[src/rtl/tdc_result_packer.sv]
// ---------------------------------------------------------------------------
// tdc_result_packer
//
// Captures each merged TDC word {Coarse, StartEdge, StopEdge} on the rising
// edge of the merging stage's done pulse. The word is held in a small FIFO
// and sent out as a framed byte stream over a valid/ready byte interface:
//
//     HEADER, data bytes (most significant first), XOR checksum of data bytes
//
// The FIFO absorbs bursts while the byte link (UART transmitter) is busy.
// When the FIFO is full and no word leaves it, an arriving word is dropped
// and counted.
//
// Ports
//   clk           in   1           system clock (same domain as merging stage)
//   rst           in   1           asynchronous reset, active-high
//   done_i        in   1           merging-stage done; data_i valid this cycle
//   data_i        in   DIG_OUT     merged word {Coarse, StartEdge, StopEdge}
//   byte_o        out  8           serialized byte (registered)
//   byte_valid_o  out  1           byte_o valid (registered)
//   byte_ready_i  in   1           sink takes byte_o when high with byte_valid_o
//   fifo_count_o  out  FIFO_AW+1   words currently stored
//   overflow_o    out  1           sticky, at least one word dropped
//   drop_count_o  out  8           dropped words, saturating at 255
//   clr_ovf_i     in   1           synchronous clear of overflow_o/drop_count_o
// ---------------------------------------------------------------------------
module tdc_result_packer #(
    parameter int          DIG_OUT = 32,
    parameter int          NBYTES  = 4,
    parameter int          FIFO_AW = 3,
    parameter logic [7:0]  HEADER  = 8'hA5
) (
    input  logic                 clk,
    input  logic                 rst,
    input  logic                 done_i,
    input  logic [DIG_OUT-1:0]   data_i,
    output logic [7:0]           byte_o,
    output logic                 byte_valid_o,
    input  logic                 byte_ready_i,
    output logic [FIFO_AW:0]     fifo_count_o,
    output logic                 overflow_o,
    output logic [7:0]           drop_count_o,
    input  logic                 clr_ovf_i
);

    localparam int FW = 8 * NBYTES;
    localparam int IW = (NBYTES > 1) ? $clog2(NBYTES) : 1;

    localparam logic [FIFO_AW:0]   DEPTH_C = {1'b1, {FIFO_AW{1'b0}}};
    localparam logic [FIFO_AW:0]   CNT_ONE = 1;
    localparam logic [FIFO_AW-1:0] PTR_ONE = 1;
    localparam logic [IW-1:0]      IDX_ONE = 1;
    localparam logic [IW-1:0]      IDX_TOP = IW'(NBYTES - 1);

    typedef enum logic [1:0] {
        IDLE,
        HDR,
        DATA,
        CHK
    } state_t;

    state_t              state;
    logic                done_q;
    logic [DIG_OUT-1:0]  mem [1 << FIFO_AW];
    logic [FIFO_AW-1:0]  wr_ptr;
    logic [FIFO_AW-1:0]  rd_ptr;
    logic [FW-1:0]       word_q;
    logic [IW-1:0]       idx;
    logic [IW-1:0]       next_idx;
    logic [7:0]          chk;
    logic [7:0]          cur_byte;

    logic push;
    logic pop;
    logic full;
    logic empty;
    logic push_ok;
    logic drop;
    logic xfer;

    // Only the rising edge of done counts, so a done held high for several
    // cycles still stores exactly one word.
    assign push  = done_i & ~done_q;
    assign full  = (fifo_count_o == DEPTH_C);
    assign empty = (fifo_count_o == '0);

    // The serializer pulls a word whenever it sits in IDLE with data waiting.
    // Because the count is registered, a word pushed into an empty FIFO is not
    // visible to IDLE until the following cycle.
    assign pop     = (state == IDLE) & ~empty;
    assign push_ok = push & (~full | pop);
    assign drop    = push & full & ~pop;

    assign xfer     = byte_valid_o & byte_ready_i;
    assign next_idx = idx - IDX_ONE;
    assign cur_byte = word_q[{idx, 3'b000} +: 8];

    // Delayed copy of done for rising-edge detection.
    always_ff @(posedge clk or posedge rst) begin
        if (rst) begin
            done_q <= 1'b0;
        end else begin
            done_q <= done_i;
        end
    end

    // FIFO storage has no reset; only the pointers and count define content.
    always_ff @(posedge clk) begin
        if (push_ok) begin
            mem[wr_ptr] <= data_i;
        end
    end

    // FIFO pointers and occupancy. A push and a pop in the same cycle leave
    // the count unchanged, which is what lets a full FIFO accept a new word
    // in the cycle the serializer takes one out.
    always_ff @(posedge clk or posedge rst) begin
        if (rst) begin
            wr_ptr       <= '0;
            rd_ptr       <= '0;
            fifo_count_o <= '0;
        end else begin
            if (push_ok) begin
                wr_ptr <= wr_ptr + PTR_ONE;
            end
            if (pop) begin
                rd_ptr <= rd_ptr + PTR_ONE;
            end
            if (push_ok && !pop) begin
                fifo_count_o <= fifo_count_o + CNT_ONE;
            end else if (!push_ok && pop) begin
                fifo_count_o <= fifo_count_o - CNT_ONE;
            end
        end
    end

    // Drop bookkeeping. A clear that coincides with a drop leaves exactly one
    // drop recorded, so the new loss is never hidden by the clear.
    always_ff @(posedge clk or posedge rst) begin
        if (rst) begin
            overflow_o   <= 1'b0;
            drop_count_o <= 8'd0;
        end else if (clr_ovf_i) begin
            overflow_o   <= drop;
            drop_count_o <= drop ? 8'd1 : 8'd0;
        end else if (drop) begin
            overflow_o <= 1'b1;
            if (drop_count_o != 8'hFF) begin
                drop_count_o <= drop_count_o + 8'd1;
            end
        end
    end

    // Frame serializer. byte_o/byte_valid_o are loaded with the next byte at
    // the same edge that accepts the current one, so the outputs stay
    // registered and simply hold while the sink stalls. The checksum byte is
    // formed from the running XOR plus the last data byte at that edge.
    always_ff @(posedge clk or posedge rst) begin
        if (rst) begin
            state        <= IDLE;
            byte_o       <= 8'd0;
            byte_valid_o <= 1'b0;
            word_q       <= '0;
            idx          <= '0;
            chk          <= 8'd0;
        end else begin
            case (state)
                IDLE: begin
                    byte_valid_o <= 1'b0;
                    if (pop) begin
                        word_q       <= FW'(mem[rd_ptr]);
                        chk          <= 8'd0;
                        byte_o       <= HEADER;
                        byte_valid_o <= 1'b1;
                        state        <= HDR;
                    end
                end
                HDR: begin
                    if (xfer) begin
                        idx    <= IDX_TOP;
                        byte_o <= word_q[FW-1 -: 8];
                        state  <= DATA;
                    end
                end
                DATA: begin
                    if (xfer) begin
                        chk <= chk ^ cur_byte;
                        if (idx == '0) begin
                            byte_o <= chk ^ cur_byte;
                            state  <= CHK;
                        end else begin
                            idx    <= next_idx;
                            byte_o <= word_q[{next_idx, 3'b000} +: 8];
                        end
                    end
                end
                CHK: begin
                    if (xfer) begin
                        byte_o       <= 8'd0;
                        byte_valid_o <= 1'b0;
                        state        <= IDLE;
                    end
                end
                default: begin
                    state        <= IDLE;
                    byte_valid_o <= 1'b0;
                end
            endcase
        end
    end

endmodule

[config.mk]
export PLATFORM = asap7
export DESIGN_NAME = tdc_result_packer
export DESIGN_NICKNAME = d
export VERILOG_FILES = /design/src/rtl/tdc_result_packer.sv
export SDC_FILE = /design/constraint.sdc
export NUM_CORES = 1
export LEC_CHECK = 0
export BUFFER_PORTS_ARGS = -buffer_cell BUFx3_ASAP7_75t_R
export CAP_MARGIN = 30
export CORE_UTILIZATION = 25
export CORNER = TC
export CTS_BUF_LIST = BUFx16f_ASAP7_75t_R
export CTS_CLUSTER_SIZE = 20
export DETAILED_ROUTE_END_ITERATION = 6
export PLACE_DENSITY = 0.44
export SYNTH_ARGS = -nofsm -noshare
export SYNTH_HDL_FRONTEND = slang
export SYNTH_SLANG_ARGS = --single-unit
[constraint.sdc]
# times in ps, capacitances in fF
create_clock -name clk -period 407 [get_ports clk]
set_clock_uncertainty 10 [all_clocks]
set_input_delay 61.05 -clock clk [delete_from_list [all_inputs] [get_ports clk]]
set_output_delay 61.05 -clock clk [all_outputs]
set_load 2 [all_outputs]
==> reports/metrics.cfg, run 1 <==
[detailed_routing]
drc_errors = 0
drt-pass1-iter-count = 4
viasPerCell = 7.24
vias = 16600
drt_iter0_drc = 358
ant_nets = 0
wl_per_cell_um = 2.64
drt_wl_total_um = 6040

[power]
p_clk_share_pct = 18.4
p_sw_mw = 1.28
internal_power_mw = 2.70
pwr-share-comb_pct = 34.7
p_per_area_nw_per_um2 = 15200
p_sw_share_pct = 32.3
seq_power_share_pct = 46.9
power.leakage_nw = 218
ir_drop_mv = 5.49

[setup_path]
crit_family = flip-flops
crit_cells = 5
path_buf_inv = 1
crit_path_cell_trace = BUFx10, NAND2x1, OA21x2, AO21x1, OA31x2
start_kind = flop
critical_path_class = reg -> reg
max_stage_delay_ps = 96
endpoint_kind = flop
reg2reg_depth = 5
required_ps = 451
cp.arrival_ps = 414
cp_slowest_cell = DFFASRHQNx1
path_max_fanout = 85

[finish]
fillers = 4283
multi_input_area_um2 = 114
final_cell_mix = INVx1, DFFHQNx1, AO21x1
fin_util_pct = 27.0
ff_latch_area_um2 = 102
num_antenna_cells = 0
areaGrowthSynthToFinish_pct = 7.48
nets = 2023
final_layout_size_suffix_gt1_share_pct = 25.3
final_common_cell = INVx1

[timing]
max_slew_margin_pct = 29.3
finalMaxSlewViolations = 0
finalWorstSetupSlack_ps = 37.6
rsz0062_at_grt = no
tns_ps = 0
finalSetupViolCount = 0
final-hold-violation-count = 0
min_period_over_period_pct = 90.8
min_period_ps = 369
whs_ps = 8.85
fmax_mhz = 2710
worstMarginPinSlew_ps = 226

[floorplanning]
start_util_pct = 25.1
num_rows = 115
core_um2 = 967
io_pins = 59
die_y_um = 33.2
die-area_um2 = 1100
dieWidth_um = 33.2

[place]
portBuffers = 58
routabilityCongestion = 0.544
dp_hpwl_um = 3680
dp_slack_ps = 62.4

[clocking]
cts_setup_buffers = 0
ctsLongestPathBuffers = 3
htree_levels = 1
cts_tree = built
cts_made_buffers = 21
clk_latency_ps = 78
clk_pin_slew_ps = 16
cts_num_sinks = 329
cts_hold_buf = 36
cts-root-buf = BUFx16f
cts_resized = 0

[logic_synthesis]
ys_types = 39
synth.area.top_cells = DFFHQNx1, DFFASRHQNx1, AO21x1, NAND2x1, INVx1
ys_dominant_reg_cell = DFFHQNx1
synthCells = 1906
synth-seq-area-share_pct = 42.1
async_reset_ff_share_pct = 22.2
synth_top_area_share_pct = 30.7
synth.largest_area_cell = DFFHQNx1
syn_area_um2 = 243
synth.avg_cell_area_um2 = 0.128
yosysWarnings = 1
ys_ff_latch = 329

[run_status]
status = complete, no violations

[flow_run]
drv_cap = 0

[global_routing]
first_global_vias = 14900
grt_first_pass_wirelength_um = 8910
overflow = 0
grt_max_degree = 98
track_usage_pct = 6.39

[hold_path]
hold_depth = 2
min_path_type = in -> reg

==> per-layer routing <==
layer | routed length (um) | vias to the layer above | global-route usage [%]
M7 | 0 | - | 0
M6 | 0 | 0 | 0
M5 | 117 | 0 | 0.919
M4 | 323 | 72 | 1.01
M3 | 2750 | 622 | 12.3
M2 | 2850 | 9398 | 16.9
M1 | - | 6464 | -
==> worst paths after layout <==
check / start / endpoint / slack, ps
worst max register to register: rd_ptr[0]$_DFFE_PP0P_ / word_q[9]$_DFFE_PP0P_ / 38
worst max-delay path: rd_ptr[0]$_DFFE_PP0P_ / word_q[9]$_DFFE_PP0P_ / 38
min in group asynchronous: rst / overflow_o$_DFFE_PP0P_ / 19
worst min-delay path: data_i[27] / mem[5][27]$_DFFE_PP_ / 9
max in group asynchronous: rst / word_q[18]$_DFFE_PP0P_ / 249
worst min register to register: chk[2]$_DFFE_PP0P_ / chk[2]$_DFFE_PP0P_ / 50
==> Yosys cell counts (2+ instances only) <==
cell type and n:
OR4x1 37, BUFx2 93, BUFx3 31, NAND2x2 4, OR3x1 25, NOR2x1 74, BUFx6f 11, OR5x1 2
AND2x2 10, AND3x1 103, DFFASRHQNx1 73, OR2x2 3, BUFx12f 6, XNOR2x2 8, DFFHQNx1 256, AO21x1 240
AO31x2 3, NAND2x1 186, AO221x1 8, OA31x2 32, INVx1 298, OAI21x1 13, AND4x1 51, BUFx4f 10
AOI22x1 8, OA211x2 108, OA21x2 107, AOI21x1 35, AO21x2 61
==> state kept, by name, summed over array words and instances (netlist names), 2 cells and up <==
name / flops
idx: 2
fifo_count_o: 4
word_q: 32
wr_ptr: 3
chk: 8
mem: 256
state: 2
drop_count_o: 8
rd_ptr: 3
byte_o: 8
==> power by group through the flow <==
| stage | combinational, mW | sequential, mW | clock [mW] |
|---|---|---|---|
| finish | 1.38 | 1.87 | 0.732 |
| global route | 1.47 | 1.89 | 0.776 |
| CTS | 1.39 | 1.87 | 0.747 |
| detailed placement | 1.38 | 1.90 | 0 |
| global placement | 1.37 | 1.90 | 0 |
| floorplan | 1.26 | 1.87 | 0 |
==> cells by family after synthesis <==
family | after synthesis | share of synthesized area (%)
AOI/OAI and AO/OA | 619 | 27.6
and+or+nand+nor | 497 | 18.6
buffers and inverters | 450 | 11.1
DFF | 329 | 42.1
xor gates and xnor gates | 9 | 0.599
adders and majority gates | 1 | 0.0839
other | 1 | 0.0180
==> area by class of cell <==
type,count,area share (%)
Sequential cell,329,39.1
Multi-Input combinational cell,1126,43.6
Tie cell,73,1.22
Timing Repair Buffer,135,4.85
Tap cell,288,3.21
Clock inverter,16,0.396
Clock buffer,21,2.58
Inverter,299,5.01
==> per-stage QoR <==
stage,cells,power [mW],instance area (um2)
after floorplan,1978,3.13,246
after global placement,2214,3.26,251
after detailed placement,2214,3.27,251
after CTS,2287,4.00,261
after global routing,2287,4.13,261
final,2287,3.98,261
==> worst register-to-register path: cells and delay by family, from the launching register on <==
family | cells | stage delay, ps
buf+inv | 1 | 50
simple gates | 1 | 111
compound gates | 3 | 82
flops | 1 | 96
Note: power is estimated with default switching activity, not from simulation.
==> run 2, diff against run 1 <==
--- a/config.mk
+++ b/config.mk
@@ -8,10 +8,10 @@
 export BUFFER_PORTS_ARGS = -buffer_cell BUFx3_ASAP7_75t_R
 export CAP_MARGIN = 30
-export CORE_UTILIZATION = 25
+export CORE_UTILIZATION = 45
 export CORNER = TC
 export CTS_BUF_LIST = BUFx16f_ASAP7_75t_R
 export CTS_CLUSTER_SIZE = 20
 export DETAILED_ROUTE_END_ITERATION = 6
-export PLACE_DENSITY = 0.44
+export PLACE_DENSITY = 0.66
 export SYNTH_ARGS = -nofsm -noshare
 export SYNTH_HDL_FRONTEND = slang
==> constraint.sdc (replaced) <==
# times in ps, capacitances in fF
create_clock -name clk -period 407 [get_ports clk]
set_clock_uncertainty 10 [all_clocks]
set_input_delay 40.7 -clock clk [delete_from_list [all_inputs] [get_ports clk]]
set_output_delay 40.7 -clock clk [all_outputs]
set_load 5 [all_outputs]
==> reports/metrics.cfg, run 2 (synthesized netlist as in run 1, its figures left out) <==
[clocking]
htree_levels = 1  ; unchanged
ctsLongestPathBuffers = 3  ; unchanged
cts_made_buffers = 21  ; unchanged
cts_num_sinks = 329  ; unchanged
cts-root-buf = BUFx16f
clk_latency_ps = 76  ; -2 ps
cts_setup_buffers = 0  ; unchanged
cts_resized = 0  ; unchanged
clk_pin_slew_ps = 16  ; about the same
cts_hold_buf = 71  ; +97%
cts_tree = built

[hold_path]
hold_depth = 3  ; +1
min_path_type = in -> reg

[timing]
final-hold-violation-count = 0  ; unchanged
rsz0062_at_grt = no
max_slew_margin_pct = 45.4  ; +16 points
min_period_ps = 347  ; -22.7 ps
fmax_mhz = 2880  ; +6.5%
whs_ps = 3.83  ; -5.02 ps
finalMaxSlewViolations = 0  ; unchanged
min_period_over_period_pct = 85.2  ; -5.6 points
tns_ps = 0  ; unchanged
finalSetupViolCount = 0  ; unchanged
worstMarginPinSlew_ps = 175  ; -51.5 ps

[setup_path]
path_max_fanout = 21  ; -75%
r2r_slack_ps = 60  ; +23 ps
max_stage_delay_ps = 92  ; -5 ps
crit_cells = 5  ; unchanged
critical_path_class = reg -> reg
cp.arrival_ps = 391  ; -23 ps
reg2reg_depth = 5  ; unchanged
crit_path_cell_trace = AND3x4, AO21x2, BUFx6f, NAND2x1, OA31x2
required_ps = 452  ; about the same
cp_slowest_cell = DFFASRHQNx1
crit_family = compound AO/OA/AOI/OAI gates
path_buf_inv = 1  ; unchanged
endpoint_kind = flop
start_kind = flop

[power]
ir_drop_mv = 5.43  ; -1.2%
power_mw = 4.00  ; +0.49%
p_per_area_nw_per_um2 = 15400  ; +0.84%
power.leakage_nw = 220  ; +0.88%

[finish]
top_regs = mem (256), word_q (32)
num_antenna_cells = 0  ; unchanged
final_cell_mix = INVx1, DFFHQNx1, AO21x1
final_layout_size_suffix_gt1_share_pct = 26.8  ; +1.5 points
regMostFlops = mem
nets = 2060  ; +1.8%
final_common_cell = INVx1
areaGrowthSynthToFinish_pct = 7.11
largest_reg_flops = 256  ; unchanged
fillers = 2692  ; -37%
fin_util_pct = 48.9  ; +22 points

[global_routing]
grt_max_degree = 98  ; unchanged
overflow = 0  ; unchanged
grt_first_pass_wirelength_um = 8220  ; -7.8%
track_usage_pct = 9.93  ; +3.5 points
first_global_vias = 15000  ; +0.72%

[detailed_routing]
vias = 17000  ; +2.9%
viasPerCell = 7.72  ; +6.7%
wl_per_cell_um = 2.44  ; -7.5%
drc_errors = 0  ; unchanged
drt_wl_total_um = 5390  ; -11%
drt_iter0_drc = 410  ; +15%
ant_nets = 0  ; unchanged
drt-pass1-iter-count = 4  ; unchanged

[floorplanning]
num_rows = 85  ; -26%
die_y_um = 25.2  ; -24%
io_pins = 59  ; unchanged
dieWidth_um = 25.2  ; -24%
die-area_um2 = 638  ; -42%
start_util_pct = 45.6  ; +21 points
core_um2 = 533  ; -45%

[flow_run]
drv_cap = 0  ; unchanged

[place]
routabilityCongestion = 0.552  ; +1.4%
portBuffers = 58  ; unchanged
dp_hpwl_um = 3260  ; -12%

[run_status]
status = complete, no violations

run 2: metrics by stage:
stage	cells	instance area (um2)	worst slack, ps
global placement	2098	247	69.1
global route	2206	261	51.8
floorplan	1978	246	86.9
detailed placement	2098	247	67.6
finish	2206	261	60.3
CTS	2206	261	64.1
run 2: path summary, 6_finish.rpt:
path,start,to
max in group asynchronous,rst,word_q[8]$_DFFE_PP0P_
setup reg to reg,fifo_count_o[0]$_DFFE_PP0P_,word_q[13]$_DFFE_PP0P_
hold reg to reg,chk[1]$_DFFE_PP0P_,chk[1]$_DFFE_PP0P_
setup / recovery,fifo_count_o[0]$_DFFE_PP0P_,word_q[13]$_DFFE_PP0P_
min in group asynchronous,rst,overflow_o$_DFFE_PP0P_
hold / removal,data_i[29],mem[0][29]$_DFFE_PP_
run 2: final cells by class:
class                   count  area [um2]  share of cell area, %
clock buffers              22        7.06                   2.71
multi-input cells        1126         114                   43.7
flip-flops and latches    329         102                   39.3
repair buffers            172        15.0                   5.76
inverters                 299        13.1                   5.03
well taps                 170        4.96                   1.90
clock inverters            15       0.948                  0.364
tie cells                  73        3.19                   1.23
run 2: power breakdown:
part	switching (mW)	leakage (nW)	total, mW	internal (mW)
Combinational	0.668	138	1.39	0.721
Sequential	0.262	69.9	1.87	1.61
Clock	0.356	12.2	0.739	0.383
run 2: worst min-delay path: stages:
cell and delay [ps]:
BUFx2 16, BUFx3 22, AO21x1 23
run 2: metal layers:
metal	GRT usage (%)	wire length, um	part of all wire (%)
M2	25.4	2230	41
M3	20.1	2600	48
M4	1.32	467	8.7
M5	1.43	90	1.7
M6	0	0	0
M7	0	0	0
